$ cat src/rtl/br_resolve_pipe_pkg.sv
// Shared types for the branch-resolve pipeline: funct3 branch codes and the
// per-stage record that travels down the pipe.
package br_resolve_pipe_pkg;

    localparam int BR_TAG_W = 5;

    typedef enum logic [2:0] {
        F3_BEQ  = 3'b000,
        F3_BNE  = 3'b001,
        F3_BLT  = 3'b100,
        F3_BGE  = 3'b101,
        F3_BLTU = 3'b110,
        F3_BGEU = 3'b111
    } branch_funct3_e;

    typedef struct packed {
        logic                valid;
        logic                taken;
        logic                pred;
        logic                illegal;
        logic [BR_TAG_W-1:0] tag;
    } br_stage_t;

endpackage

$ cat src/rtl/br_resolve_pipe_cmp_core.sv
// Combinational RV32I branch-condition evaluator; funct3 010/011 are flagged
// illegal and resolve not-taken.
module cmp_core
    import br_resolve_pipe_pkg::*;
#(
    parameter int WIDTH = 32
) (
    input  logic [WIDTH-1:0] first,
    input  logic [WIDTH-1:0] second,
    input  logic [2:0]       cmpop,
    output logic             taken,
    output logic             illegal
);

    logic eq;
    logic lt_s;
    logic lt_u;

    assign eq   = (first == second);
    assign lt_s = ($signed(first) < $signed(second));
    assign lt_u = (first < second);

    always_comb begin
        taken   = 1'b0;
        illegal = 1'b0;
        case (cmpop)
            F3_BEQ:  taken = eq;
            F3_BNE:  taken = !eq;
            F3_BLT:  taken = lt_s;
            F3_BGE:  taken = !lt_s;
            F3_BLTU: taken = lt_u;
            F3_BGEU: taken = !lt_u;
            default: illegal = 1'b1;
        endcase
    end

endmodule

$ cat src/rtl/br_resolve_pipe.sv
// Pipelined branch resolver: compare at the accept edge, carry the result
// through STAGES registers under a global advance, count consumed branches.
module br_resolve_pipe
    import br_resolve_pipe_pkg::*;
#(
    parameter int WIDTH  = 32,
    parameter int STAGES = 1,
    parameter int TAG_W  = BR_TAG_W,
    parameter int CNT_W  = 16
) (
    input  logic             clk,
    input  logic             rst,
    input  logic             in_valid,
    output logic             in_ready,
    input  logic [WIDTH-1:0] first,
    input  logic [WIDTH-1:0] second,
    input  logic [2:0]       cmpop,
    input  logic             pred_taken,
    input  logic [TAG_W-1:0] in_tag,
    input  logic             flush,
    input  logic             clr_stats,
    output logic             out_valid,
    input  logic             out_ready,
    output logic             out_taken,
    output logic             out_mispredict,
    output logic             out_illegal,
    output logic [TAG_W-1:0] out_tag,
    output logic [CNT_W-1:0] branch_cnt,
    output logic [CNT_W-1:0] mispredict_cnt
);

    logic      cmp_taken;
    logic      cmp_illegal;
    logic      adv;
    logic      out_fire;
    br_stage_t head;
    br_stage_t tail;
    br_stage_t chain [STAGES+1];

    cmp_core #(.WIDTH(WIDTH)) u_cmp (
        .first   (first),
        .second  (second),
        .cmpop   (cmpop),
        .taken   (cmp_taken),
        .illegal (cmp_illegal)
    );

    assign adv      = !out_valid || out_ready;
    assign in_ready = adv;
    assign out_fire = out_valid && out_ready;

    always_comb begin
        head.valid   = in_valid && in_ready;
        head.taken   = cmp_taken;
        head.pred    = pred_taken;
        head.illegal = cmp_illegal;
        head.tag     = BR_TAG_W'(in_tag);
    end

    assign chain[0] = head;

    // The whole pipe moves in lockstep; a stall anywhere holds every stage.
    for (genvar g = 0; g < STAGES; g++) begin : g_stage
        br_stage_t q;

        always_ff @(posedge clk or posedge rst) begin
            if (rst) begin
                q <= '0;
            end else if (flush) begin
                q.valid <= 1'b0;
            end else if (adv) begin
                q <= chain[g];
            end
        end

        assign chain[g+1] = q;
    end

    assign tail           = chain[STAGES];
    assign out_valid      = tail.valid;
    assign out_taken      = tail.taken;
    assign out_illegal    = tail.illegal;
    assign out_mispredict = tail.illegal || (tail.taken != tail.pred);
    assign out_tag        = TAG_W'(tail.tag);

    // Counters saturate; a clear wins over a same-cycle handshake.
    always_ff @(posedge clk or posedge rst) begin
        if (rst) begin
            branch_cnt     <= '0;
            mispredict_cnt <= '0;
        end else if (clr_stats) begin
            branch_cnt     <= '0;
            mispredict_cnt <= '0;
        end else if (out_fire) begin
            if (branch_cnt != {CNT_W{1'b1}}) begin
                branch_cnt <= branch_cnt + 1'b1;
            end
            if (out_mispredict && (mispredict_cnt != {CNT_W{1'b1}})) begin
                mispredict_cnt <= mispredict_cnt + 1'b1;
            end
        end
    end

endmodule

$ cat config.mk
export PLATFORM = ihp-sg13g2
export DESIGN_NAME = br_resolve_pipe
export DESIGN_NICKNAME = d
export VERILOG_FILES = /design/src/rtl/br_resolve_pipe_pkg.sv /design/src/rtl/br_resolve_pipe_cmp_core.sv /design/src/rtl/br_resolve_pipe.sv
export SDC_FILE = /design/constraint.sdc
export NUM_CORES = 1
export LEC_CHECK = 0
export ABC_AREA = 1
export BUFFER_PORTS_ARGS = -buffer_cell sg13g2_buf_4
export CELL_PAD_IN_SITES_DETAIL_PLACEMENT = 0
export CELL_PAD_IN_SITES_GLOBAL_PLACEMENT = 1
export CORE_MARGIN = 22
export CORE_UTILIZATION = 34
export DETAILED_ROUTE_END_ITERATION = 7
export GPL_ROUTABILITY_DRIVEN = 0
export PLACE_DENSITY_LB_ADDON = 0.1
export SLEW_MARGIN = 20
export SYNTH_ARGS = -nofsm -noshare
export SYNTH_HDL_FRONTEND = slang
export SYNTH_SLANG_ARGS = --single-unit
$ cat constraint.sdc
create_clock -name clk -period 1.5 [get_ports clk]
set_input_delay 0.225 -clock clk [delete_from_list [all_inputs] [get_ports clk]]
set_output_delay 0.225 -clock clk [all_outputs]
set_load 0.02 [all_outputs]
==> results of run 1 <==
==> synthesized netlist by cell type <==
library cell	instances
inv_1	74
nand2_1	68
nor2_1	44
dfrbpq_1	41
a21oi_1	31
o21ai_1	31
nand3_1	26
nor2b_1	25
nor3_1	17
nand2b_1	15
buf_1	9
a22oi_1	7
nand4_1	7
mux2_1	6
nand3b_1	6
and3_1	5
and2_1	3
xnor2_1	3
a21o_1	2
nand2_2	2
nor2_2	2
nor2b_2	2
xor2_1	2
a21oi_2	1
a221oi_1	1
and4_1	1
inv_4	1
nand2b_2	1
nor3_2	1
nor4_1	1
==> where the power goes <==
group / internal, mW / switching, mW / total, mW
logic: 0.248 / 0.214 / 0.462
clock network: 0.234 / 0.250 / 0.484
registers: 1.51 / 0.0124 / 1.52
total: 1.99 / 0.476 / 2.47
==> kinds of logic (layout without fill, tap and decap cells) <==
group                     count (synthesis)  after routing  share of synthesized area, %
and+or+nand+nor                         226            226                          36.5
buffers and inverters                    84            312                          9.04
AOI/OAI and AO/OA                        73             73                          13.1
DFF                                      41             41                          37.9
muxes                                     6              6                          2.06
xor gates and xnor gates                  5              5                          1.37
==> layer usage <==
layer	vias up	GRT usage (%)	share of wire (%)
Metal5	-	0	0
Metal4	0	0.0957	2.3
Metal3	45	9.62	40
Metal2	1400	17.6	57
Metal1	1886	-	-
==> timing repair <==
item	in CTS	in global routing
gates cloned	0	0
hold buffers	0	0
resized for setup	31	23
setup buffers	30	29
endpoints found under the hold margin	0	0
pin swaps	19	21
endpoints found under the setup margin	30	32
==> path summary, 6_finish.rpt <==
kind / startpoint / end / slack, ns / cells past startpoint
setup / recovery: branch_cnt[1]$_DFFE_PP0P_ / branch_cnt[5]$_DFFE_PP0P_ / -0.20 / 18
hold / removal: flush / out_valid$_DFFE_PP0P_ / 0.13 / 2
setup reg to reg: branch_cnt[1]$_DFFE_PP0P_ / branch_cnt[5]$_DFFE_PP0P_ / -0.20 / 18
hold reg to reg: out_tag[1]$_DFFE_PP0P_ / out_tag[1]$_DFFE_PP0P_ / 0.33 / 1
max in group asynchronous: rst / branch_cnt[14]$_DFFE_PP0P_ / 0.82 / 4
min in group asynchronous: rst / branch_cnt[1]$_DFFE_PP0P_ / 0.33 / 2
==> metrics by stage <==
step                      util (%)  setup slack (ns)
after floorplan                  -            -0.200
after CTS                     53.0           -0.0945
after detailed placement      49.5            -0.143
after global routing          54.4            -0.357
final                         54.4            -0.203
after global placement        49.5           -0.0874
==> state kept, by name (all words and copies together) (netlist names) <==
signal and flops:
out_illegal 1, out_taken 1, branch_cnt 16, chain 1, out_valid 1, out_tag 5
mispredict_cnt 16
==> layout make-up <==
type	count	area, µm²	area share (%)
multi-input combinational	310	3000	36.7
timing repair buffer	221	2550	31.2
sequential	41	2020	24.7
inverter	75	435	5.33
clock buffer	9	131	1.60
clock inverter	7	38.1	0.466
==> worst max-delay path: stages (launching register included) <==
cell and delay [ns]:
dfrbpq_2 0.19, nand3_1 0.10, nor2b_2 0.07, buf_1 0.08
buf_1 0.06, buf_1 0.07, buf_1 0.07, buf_1 0.07
buf_1 0.07, buf_1 0.06, buf_1 0.06, buf_1 0.06
buf_1 0.06, buf_1 0.07, buf_1 0.07, buf_1 0.10
and3_2 0.17, o21ai_1 0.07, a21oi_1 0.07
==> impl_metrics.json, run 1 <==
{
  "clock_skew_ns": 0.00632,
  "fin_cells": 663,
  "power.total_mw": 2.47,
  "fin_tns_setup_ns": -3.38,
  "finish.net_count": 737,
  "dr.pass1.iters": 4,
  "dieArea_um2": 28500,
  "cts_buffers": 9,
  "period_share_pct": 114,
  "antenna_found_initial": 0,
  "violations": "negative setup slack",
  "synthCells": 435,
  "tap_cells": 0,
  "fmaxAchievable_mhz": 587,
  "vias": 3331,
  "dp_hpwl_um": 11400,
  "layout_common_cells": "131 x buf_4, 91 x buf_1, 75 x inv_1",
  "gr-usage-all-layers_pct": 6.58,
  "wl_metal3_um": 5570,
  "ir_worst_vdd_mv": 6.61,
  "hp-class": "in2reg",
  "clkTransAtPathRegs_ns": 0.04,
  "initial_core_util_pct": 35.2,
  "place_area_um2": 7450,
  "drive_gt1_share_pct": 30.8,
  "clock-sinks": 41,
  "ys_top_cells_by_area": "dfrbpq_1 38%, nand2_1 9.3%, inv_1 7.6%, nor2_1 6.0%, a21oi_1 5.3%",
  "rsz0062_at_grt": "yes",
  "cts_tree": "done",
  "final_common_cell": "buf_4",
  "syn-cell-area_um2": 5300,
  "worst_setup_path_start_kind": "register",
  "ys_seq_elements": 41,
  "arrival_ns": 1.80,
  "setup_viol": 31,
  "holdWs_ns": 0.126,
  "area_growth_pct": 54.3,
  "yosys_warnings": 1,
  "wl_um": 13800,
  "endpoint_kind": "register",
  "root_buffer": "buf_4",
  "ant_nets": 0,
  "grt-ovfl-total": 0,
  "die_w_um": 169,
  "stdcell_area_um2": 8170,
  "yosys.area.top_type_share_pct": 37.9,
  "status": "complete, but fails checks",
  "syn_area_per_cell_um2": 12.2,
  "nFillCells": 870,
  "dr_wl_metal4_um": 317,
  "cts.htree.levels": 3,
  "cap_violations": 0,
  "slew_headroom_pct": 89.7,
  "grt_pass1_vias": 3475,
  "worstMarginPinSlew_ns": 0.258,
  "io_pins": 121,
  "synth_top_cell_by_area": "dfrbpq_1",
  "slew_viol_final": 0,
  "ys_seq_area_share_pct": 37.9,
  "clk_latency_ns": 0.23,
  "worstSetupPathType": "reg2reg",
  "routedWlPerCell_um": 20.8,
  "wl_metal2_um": 7890,
  "drv_fanout": 0,
  "drtIter0Drc": 139,
  "place_inst": 606,
  "hold_viol": 0,
  "grt_max_degree": 9,
  "synth.distinct_cells": 30,
  "viasPerCell": 5.02,
  "core_area_um2": 15000,
  "num_rows": 32,
  "critical_path.max_fanout": 3,
  "grt_first_pass_wirelength_um": 21500,
  "route.detailed.drc": 0,
  "synth_nets": 514,
  "die_h_um": 169,
  "min_period_ns": 1.70,
  "port_buffers": 120,
  "cts_max_path_buffers": 2,
  "power_density_nw_per_um2": 302,
  "final.setup.worst_slack_ns": -0.203,
  "num_antenna_cells": 0,
  "cp.required_ns": 1.60,
  "p_leak_nw": 484
}
(Power assumes the default switching activity.)
==> run 2, diff against run 1 <==
CORE_UTILIZATION = 35   (was 34)
SLEW_MARGIN = unset   (was 20)
SYNTH_HIERARCHICAL = 1   (was unset)
==> run 2 against run 1 <==
Effect of this change: combinational power increased by 4%; clock power increased by 1%; largest cell class unchanged; register-to-register slack better by 0.20 ns; hold slack got worse by 0.0099 ns; worst setup slack improved by 0.20 ns; via count increased by 9.4%; cell count increased by 7.1%; sequential power is essentially flat; sequential share of layout area is 1.1 points lower; sequential cell count unchanged; area after synthesis grew 12%; the flow still finishes with violations (negative setup slack).
==> impl_metrics.json, run 2 <==
{
  "min_period_ns": 1.50,
  "final_common_cell": "buf_4",
  "synth_most_common_cell": "nand2_1",
  "cpMostUsedCell": "nor3_2",
  "grt-ovfl-total": 0,
  "ys_seq_area_share_pct": 33.9,
  "wl_metal2_um": 8450,
  "slew_headroom_pct": 88.5,
  "p_seq_share_pct": 61.1,
  "critical_path.max_fanout": 6,
  "die_w_um": 174,
  "rsz0062_at_grt": "yes",
  "worstSetupPathType": "reg2reg",
  "status": "complete, but fails checks",
  "hold_depth": 2,
  "crit_slowest_cell": "dfrbpq_2",
  "drive_gt1_share_pct": 28.9,
  "place_inst": 676,
  "port_buffers": 120,
  "power_frac_clock_pct": 19.7,
  "regToRegStartpoint": "mispredict_cnt[1]$_DFFE_PP0P_",
  "ir_worst_vdd_mv": 4.85,
  "arrival_ns": 1.61,
  "wl_um": 15000,
  "cts_tree": "done",
  "clock_skew_ns": 0.00498,
  "internal-power_mw": 1.99,
  "wl_metal3_um": 6460,
  "initial_core_util_pct": 35.6,
  "cts.htree.levels": 3,
  "endpoint_kind": "register",
  "power_switching_mw": 0.499,
  "crit_buf_inv": 1,
  "hp-class": "in2reg",
  "finish.net_count": 784,
  "dr_wl_metal4_um": 120,
  "ant_nets": 0,
  "p_leak_nw": 552,
  "yosys_warnings": 4,
  "routedWlPerCell_um": 21.2,
  "synth.distinct_cells": 35,
  "cts_max_path_buffers": 2,
  "setup_viol": 1,
  "reg2regPathDepth": 11,
  "power.total_mw": 2.49,
  "tap_cells": 0,
  "worst_setup_path_start_kind": "register",
  "dieArea_um2": 30300,
  "gr-usage-all-layers_pct": 6.85,
  "ys_top_cells_by_area": "dfrbpq_1 34%, nand2_1 10%, inv_1 7.0%, nand3_1 6.3%, a21oi_1 6.0%",
  "syn_area_per_cell_um2": 11.9,
  "root_buffer": "buf_4",
  "hold_viol": 0,
  "power_density_nw_per_um2": 290,
  "grt_pass1_vias": 3815,
  "drtIter0Drc": 116,
  "die_h_um": 174,
  "synth_nets": 576,
  "clk_latency_ns": 0.23,
  "combinationalPowerShare_pct": 19.3,
  "vias": 3643,
  "clkTransAtPathRegs_ns": 0.05,
  "dr.pass1.iters": 4,
  "route.detailed.drc": 0,
  "viasPerCell": 5.13,
  "cp_slowest_stage_delay_ns": 0.19,
  "area_growth_pct": 44.9,
  "cp_num_cells": 11,
  "synthFlopType": "dfrbpq_1",
  "drv_fanout": 0,
  "io_pins": 121,
  "num_rows": 34,
  "final.setup.worst_slack_ns": -0.000552,
  "syn-cell-area_um2": 5930,
  "fin_cells": 710,
  "yosys.area.top_type_share_pct": 33.9,
  "fmaxAchievable_mhz": 666,
  "antenna_found_initial": 0,
  "grt_max_degree": 9,
  "period_share_pct": 100,
  "setup.worst_path.start": "mispredict_cnt[1]$_DFFE_PP0P_",
  "switching_share_pct": 20.0,
  "ys_seq_elements": 41,
  "synthCells": 497,
  "worstMarginPinSlew_ns": 0.289,
  "cp.required_ns": 1.61,
  "num_antenna_cells": 0,
  "hp-start": "flush",
  "layout_common_cells": "132 x buf_4, 81 x buf_1, 80 x inv_1",
  "core_area_um2": 16700,
  "synth_top_cell_by_area": "dfrbpq_1",
  "cap_violations": 0,
  "crit_path_cell_trace": "nand2_2, nor3_2, nand4_1, nor3_2, nand4_1, nor3_2, nand3_1, nand2_2, buf_8, nand3_1, nand2_1",
  "violations": "negative setup slack",
  "netlist_top_cells_count": "83 x nand2_1, 76 x inv_1, 44 x nor2_1",
  "grt_first_pass_wirelength_um": 24100,
  "dp_hpwl_um": 12900,
  "clock-sinks": 41,
  "cts_buffers": 9,
  "cp_top_family": "simple AND/OR/NAND/NOR gates",
  "slew_viol_final": 0
}
run 2: cell count changes after synthesis, moves of 6 or more:
cell | previous run | this run
nand4_1 | 7 | 23
nand2_1 | 68 | 83
nand3_1 | 26 | 41
o21ai_1 | 31 | 16
nand2_2 | 2 | 11
a21oi_1 | 31 | 39
nor3_1 | 17 | 9
nor2b_1 | 25 | 18
nor3_2 | 1 | 7
run 2: final timing paths:
path,end,slack [ns]
worst max-delay path,mispredict_cnt[12]$_DFFE_PP0P_,-0.0006
worst max register to register,mispredict_cnt[12]$_DFFE_PP0P_,-0.0006
worst min register to register,chain[6]$_DFFE_PP0P_,0.31
max in group asynchronous,branch_cnt[3]$_DFFE_PP0P_,0.89
min in group asynchronous,out_valid$_DFFE_PP0P_,0.31
worst min-delay path,out_valid$_DFFE_PP0P_,0.12
run 2: metal layers:
layer	share of wire [%]	up-vias	track usage, %
Metal5	0	-	0
Metal4	0.80	0	0
Metal3	43	35	10.4
Metal2	56	1540	17.9
Metal1	-	2068	-
run 2: worst register-to-register path, stage by stage (launching register included):
cell and delay (ns):
dfrbpq_2 0.19, nand2_2 0.06, nor3_2 0.08, nand4_1 0.18, nor3_2 0.12, nand4_1 0.16
nor3_2 0.12, nand3_1 0.15, nand2_2 0.11, buf_8 0.10, nand3_1 0.07, nand2_1 0.06
run 2: per-stage QoR:
stage,TNS (ns),cell area (µm²),hold WS [ns],setup WS [ns],util (%)
3_5_place_dp,-0.333,8180,0.300,-0.118,49.1
3_3_place_gp,-0.0773,8180,0.299,-0.0773,49.1
4_1_cts,-0.0622,8490,0.107,-0.0109,51.0
2_1_floorplan,-4.34,5980,0.278,-0.242,-
5_1_grt,-4.20,8590,0.0913,-0.182,51.6
6_report,-0.000552,8590,0.117,-0.000552,51.6
run 2: final cells by class:
type                       instances  area [µm²]
fill                            1031        8070
clock inverter                     7        38.1
inverter                          83         477
timing repair buffer             214        2550
clock buffer                       9         131
sequential                        41        2020
multi-input combinational        356        3370
run 2: power groups by stage:
stage	logic [mW]	clock network [mW]	registers (mW)
2_1_floorplan	0.230	0	1.54
3_3_place_gp	0.470	0	1.54
3_5_place_dp	0.477	0	1.54
4_1_cts	0.480	0.504	1.52
5_1_grt	0.533	0.554	1.52
6_report	0.480	0.490	1.52
run 2: what timing repair did:
action                     CTS  global route
pin swaps                   10            12
gates resized for setup      8            14
hold buffers                 0             0
setup buffers               16             6
setup endpoints to repair   26            32
run 2: logic make-up (layout without fill, tap and decap cells):
| logic type | Yosys count | after routing | synth area share [%] |
|---|---|---|---|
| buffers and inverters | 100 | 313 | 10.6 |
| xor gates and xnor gates | 8 | 8 | 1.96 |
| DFF | 41 | 41 | 33.9 |
| AOI/OAI and AO/OA | 69 | 69 | 11.2 |
| and+or+nand+nor | 274 | 274 | 40.8 |
| muxes | 5 | 5 | 1.53 |
==> run 3, diff against run 2 <==
CORE_ASPECT_RATIO = 0.7   (was unset)
SKIP_LAST_GASP = 1   (was unset)
==> run 3 against run 2 <==
Effect of this change: the flow still finishes with violations (negative setup slack); non-clock buffer count grew 37; clock skew shrank 0.0023 ns; worst setup slack worse by 0.14 ns; first-iteration DRC count increased by 37%; routed wire length increased by 7.1%; critical path depth increased by 7; sequential cell count unchanged; die area up 0.60%; via count rose by 6.2%; count of clock-buffer cells in the layout stayed put; sequential power about the same.
==> impl_metrics.json, run 3 (synthesized netlist as in run 2, its figures left out) <==
{
  "dieArea_um2": 30500,
  "grt_max_degree": 9,
  "die_w_um": 200,
  "num_antenna_cells": 0,
  "fin_util_pct": 54.9,
  "tap_cells": 0,
  "cp_top_family": "buffers and inverters",
  "vias": 3870,
  "grt-ovfl-total": 0,
  "io_pins": 121,
  "cp.required_ns": 1.55,
  "crit_path_cell_trace": "nand2_2, buf_1, buf_1, buf_1, buf_1, buf_1, buf_1, buf_1, buf_1, buf_1, buf_1, buf_1, buf_1, buf_1, nor2_1, nor2b_2, a21oi_1, nor2_1",
  "finish.net_count": 821,
  "drive_gt1_share_pct": 28.5,
  "cap_violations": 0,
  "violations": "negative setup slack",
  "layout_common_cells": "120 x buf_4, 118 x buf_1, 82 x inv_1",
  "setup_viol": 16,
  "drv_fanout": 0,
  "cts_tree": "done",
  "period_share_pct": 109,
  "min_period_ns": 1.64,
  "clock_skew_ns": 0.00265,
  "power_density_nw_per_um2": 311,
  "worstSetupPathType": "reg2reg",
  "ir_worst_vdd_mv": 6.08,
  "die_h_um": 153,
  "cpMostUsedCell": "buf_1",
  "initial_core_util_pct": 36.1,
  "crit_buf_inv": 13,
  "power.total_mw": 2.80,
  "cts_max_path_buffers": 2,
  "area_growth_pct": 51.9,
  "worstMarginPinSlew_ns": 0.287,
  "status": "complete, but fails checks",
  "port_buffers": 120,
  "routedWlPerCell_um": 21.6,
  "slew_viol_final": 0,
  "route.detailed.drc": 0,
  "hold_buffers": 0,
  "place_area_um2": 8290,
  "clkTransAtPathRegs_ns": 0.03,
  "num_rows": 28,
  "hold_viol": 0,
  "dp_hpwl_um": 13400,
  "final_common_cell": "buf_4",
  "core_area_um2": 16400,
  "fmaxAchievable_mhz": 609,
  "slew_headroom_pct": 88.5,
  "worst_setup_path_start_kind": "register",
  "clk_latency_ns": 0.17,
  "hp-class": "in2reg",
  "fin_tns_setup_ns": -0.998,
  "rsz0062_at_grt": "yes",
  "viasPerCell": 5.18,
  "place_inst": 694,
  "antenna_found_initial": 0,
  "fin_cells": 747,
  "gr-usage-all-layers_pct": 7.11,
  "crit_slowest_cell": "dfrbpq_2",
  "p_leak_nw": 518,
  "root_buffer": "buf_8",
  "clock-sinks": 41,
  "stdcell_area_um2": 9000,
  "critical_path.max_fanout": 2,
  "grt_first_pass_wirelength_um": 25100,
  "final.setup.worst_slack_ns": -0.142,
  "dr.pass1.iters": 4,
  "cts.htree.levels": 3,
  "arrival_ns": 1.69,
  "ant_nets": 0,
  "drtIter0Drc": 159,
  "cts_buffers": 9,
  "grt_pass1_vias": 4056,
  "wl_um": 16100,
  "endpoint_kind": "register",
  "cp_slowest_stage_delay_ns": 0.19
}
-- run 3: cell types whose count changed in the layout (fill, tap and decap cells not counted), moves of 3 or more --
| cell | previous run | this run |
|---|---|---|
| nor2_1 | 43 | 40 |
| buf_4 | 132 | 120 |
| buf_1 | 81 | 118 |
| nor2_2 | 6 | 9 |
| inv_2 | 8 | 5 |
| buf_8 | 6 | 17 |
-- run 3: repair_timing --
| action | in CTS | in global routing |
|---|---|---|
| cloned | 0 | 0 |
| pin swaps | 12 | 32 |
| setup buffers | 21 | 18 |
| gates resized for setup | 5 | 27 |
| endpoints found under the setup margin | 27 | 33 |
-- run 3: layout make-up --
cell class | instances | area [µm²]
fillers | 987 | 7410
multi-input cells | 356 | 3420
repair buffers | 251 | 2830
flip-flops and latches | 41 | 2020
inverters | 83 | 477
clock buffers | 9 | 212
clock inverters | 7 | 38.1
-- run 3: report_power, final --
group	internal [mW]	switching, mW
Combinational	0.264	0.246
Sequential	1.51	0.0130
Clock	0.455	0.308
-- run 3: worst paths after layout --
check / start / to / slack, ns / cells past startpoint
worst min-delay path: flush / out_valid$_DFFE_PP0P_ / 0.18 / 2
worst max register to register: mispredict_cnt[0]$_DFFE_PP0P_ / mispredict_cnt[3]$_DFFE_PP0P_ / -0.14 / 18
max in group asynchronous: rst / mispredict_cnt[11]$_DFFE_PP0P_ / 0.68 / 4
worst min register to register: branch_cnt[15]$_DFFE_PP0P_ / branch_cnt[15]$_DFFE_PP0P_ / 0.31 / 2
min in group asynchronous: rst / out_tag[3]$_DFFE_PP0P_ / 0.34 / 2
worst max-delay path: mispredict_cnt[0]$_DFFE_PP0P_ / mispredict_cnt[3]$_DFFE_PP0P_ / -0.14 / 18
-- run 3: stage by stage --
step / setup slack (ns) / hold WS (ns)
after floorplan: -0.242 / 0.278
after global placement: -0.0771 / 0.298
after detailed placement: -0.106 / 0.303
after CTS: -0.0346 / 0.170
after global routing: -0.225 / 0.165
final: -0.142 / 0.176
-- run 3: routing by layer --
layer	up-vias	routed length [µm]	GRT usage (%)
Metal4	0	302	0
Metal3	58	7670	12.4
Metal2	1674	8140	16.4
Metal1	2138	-	-
Metal5	-	0	0
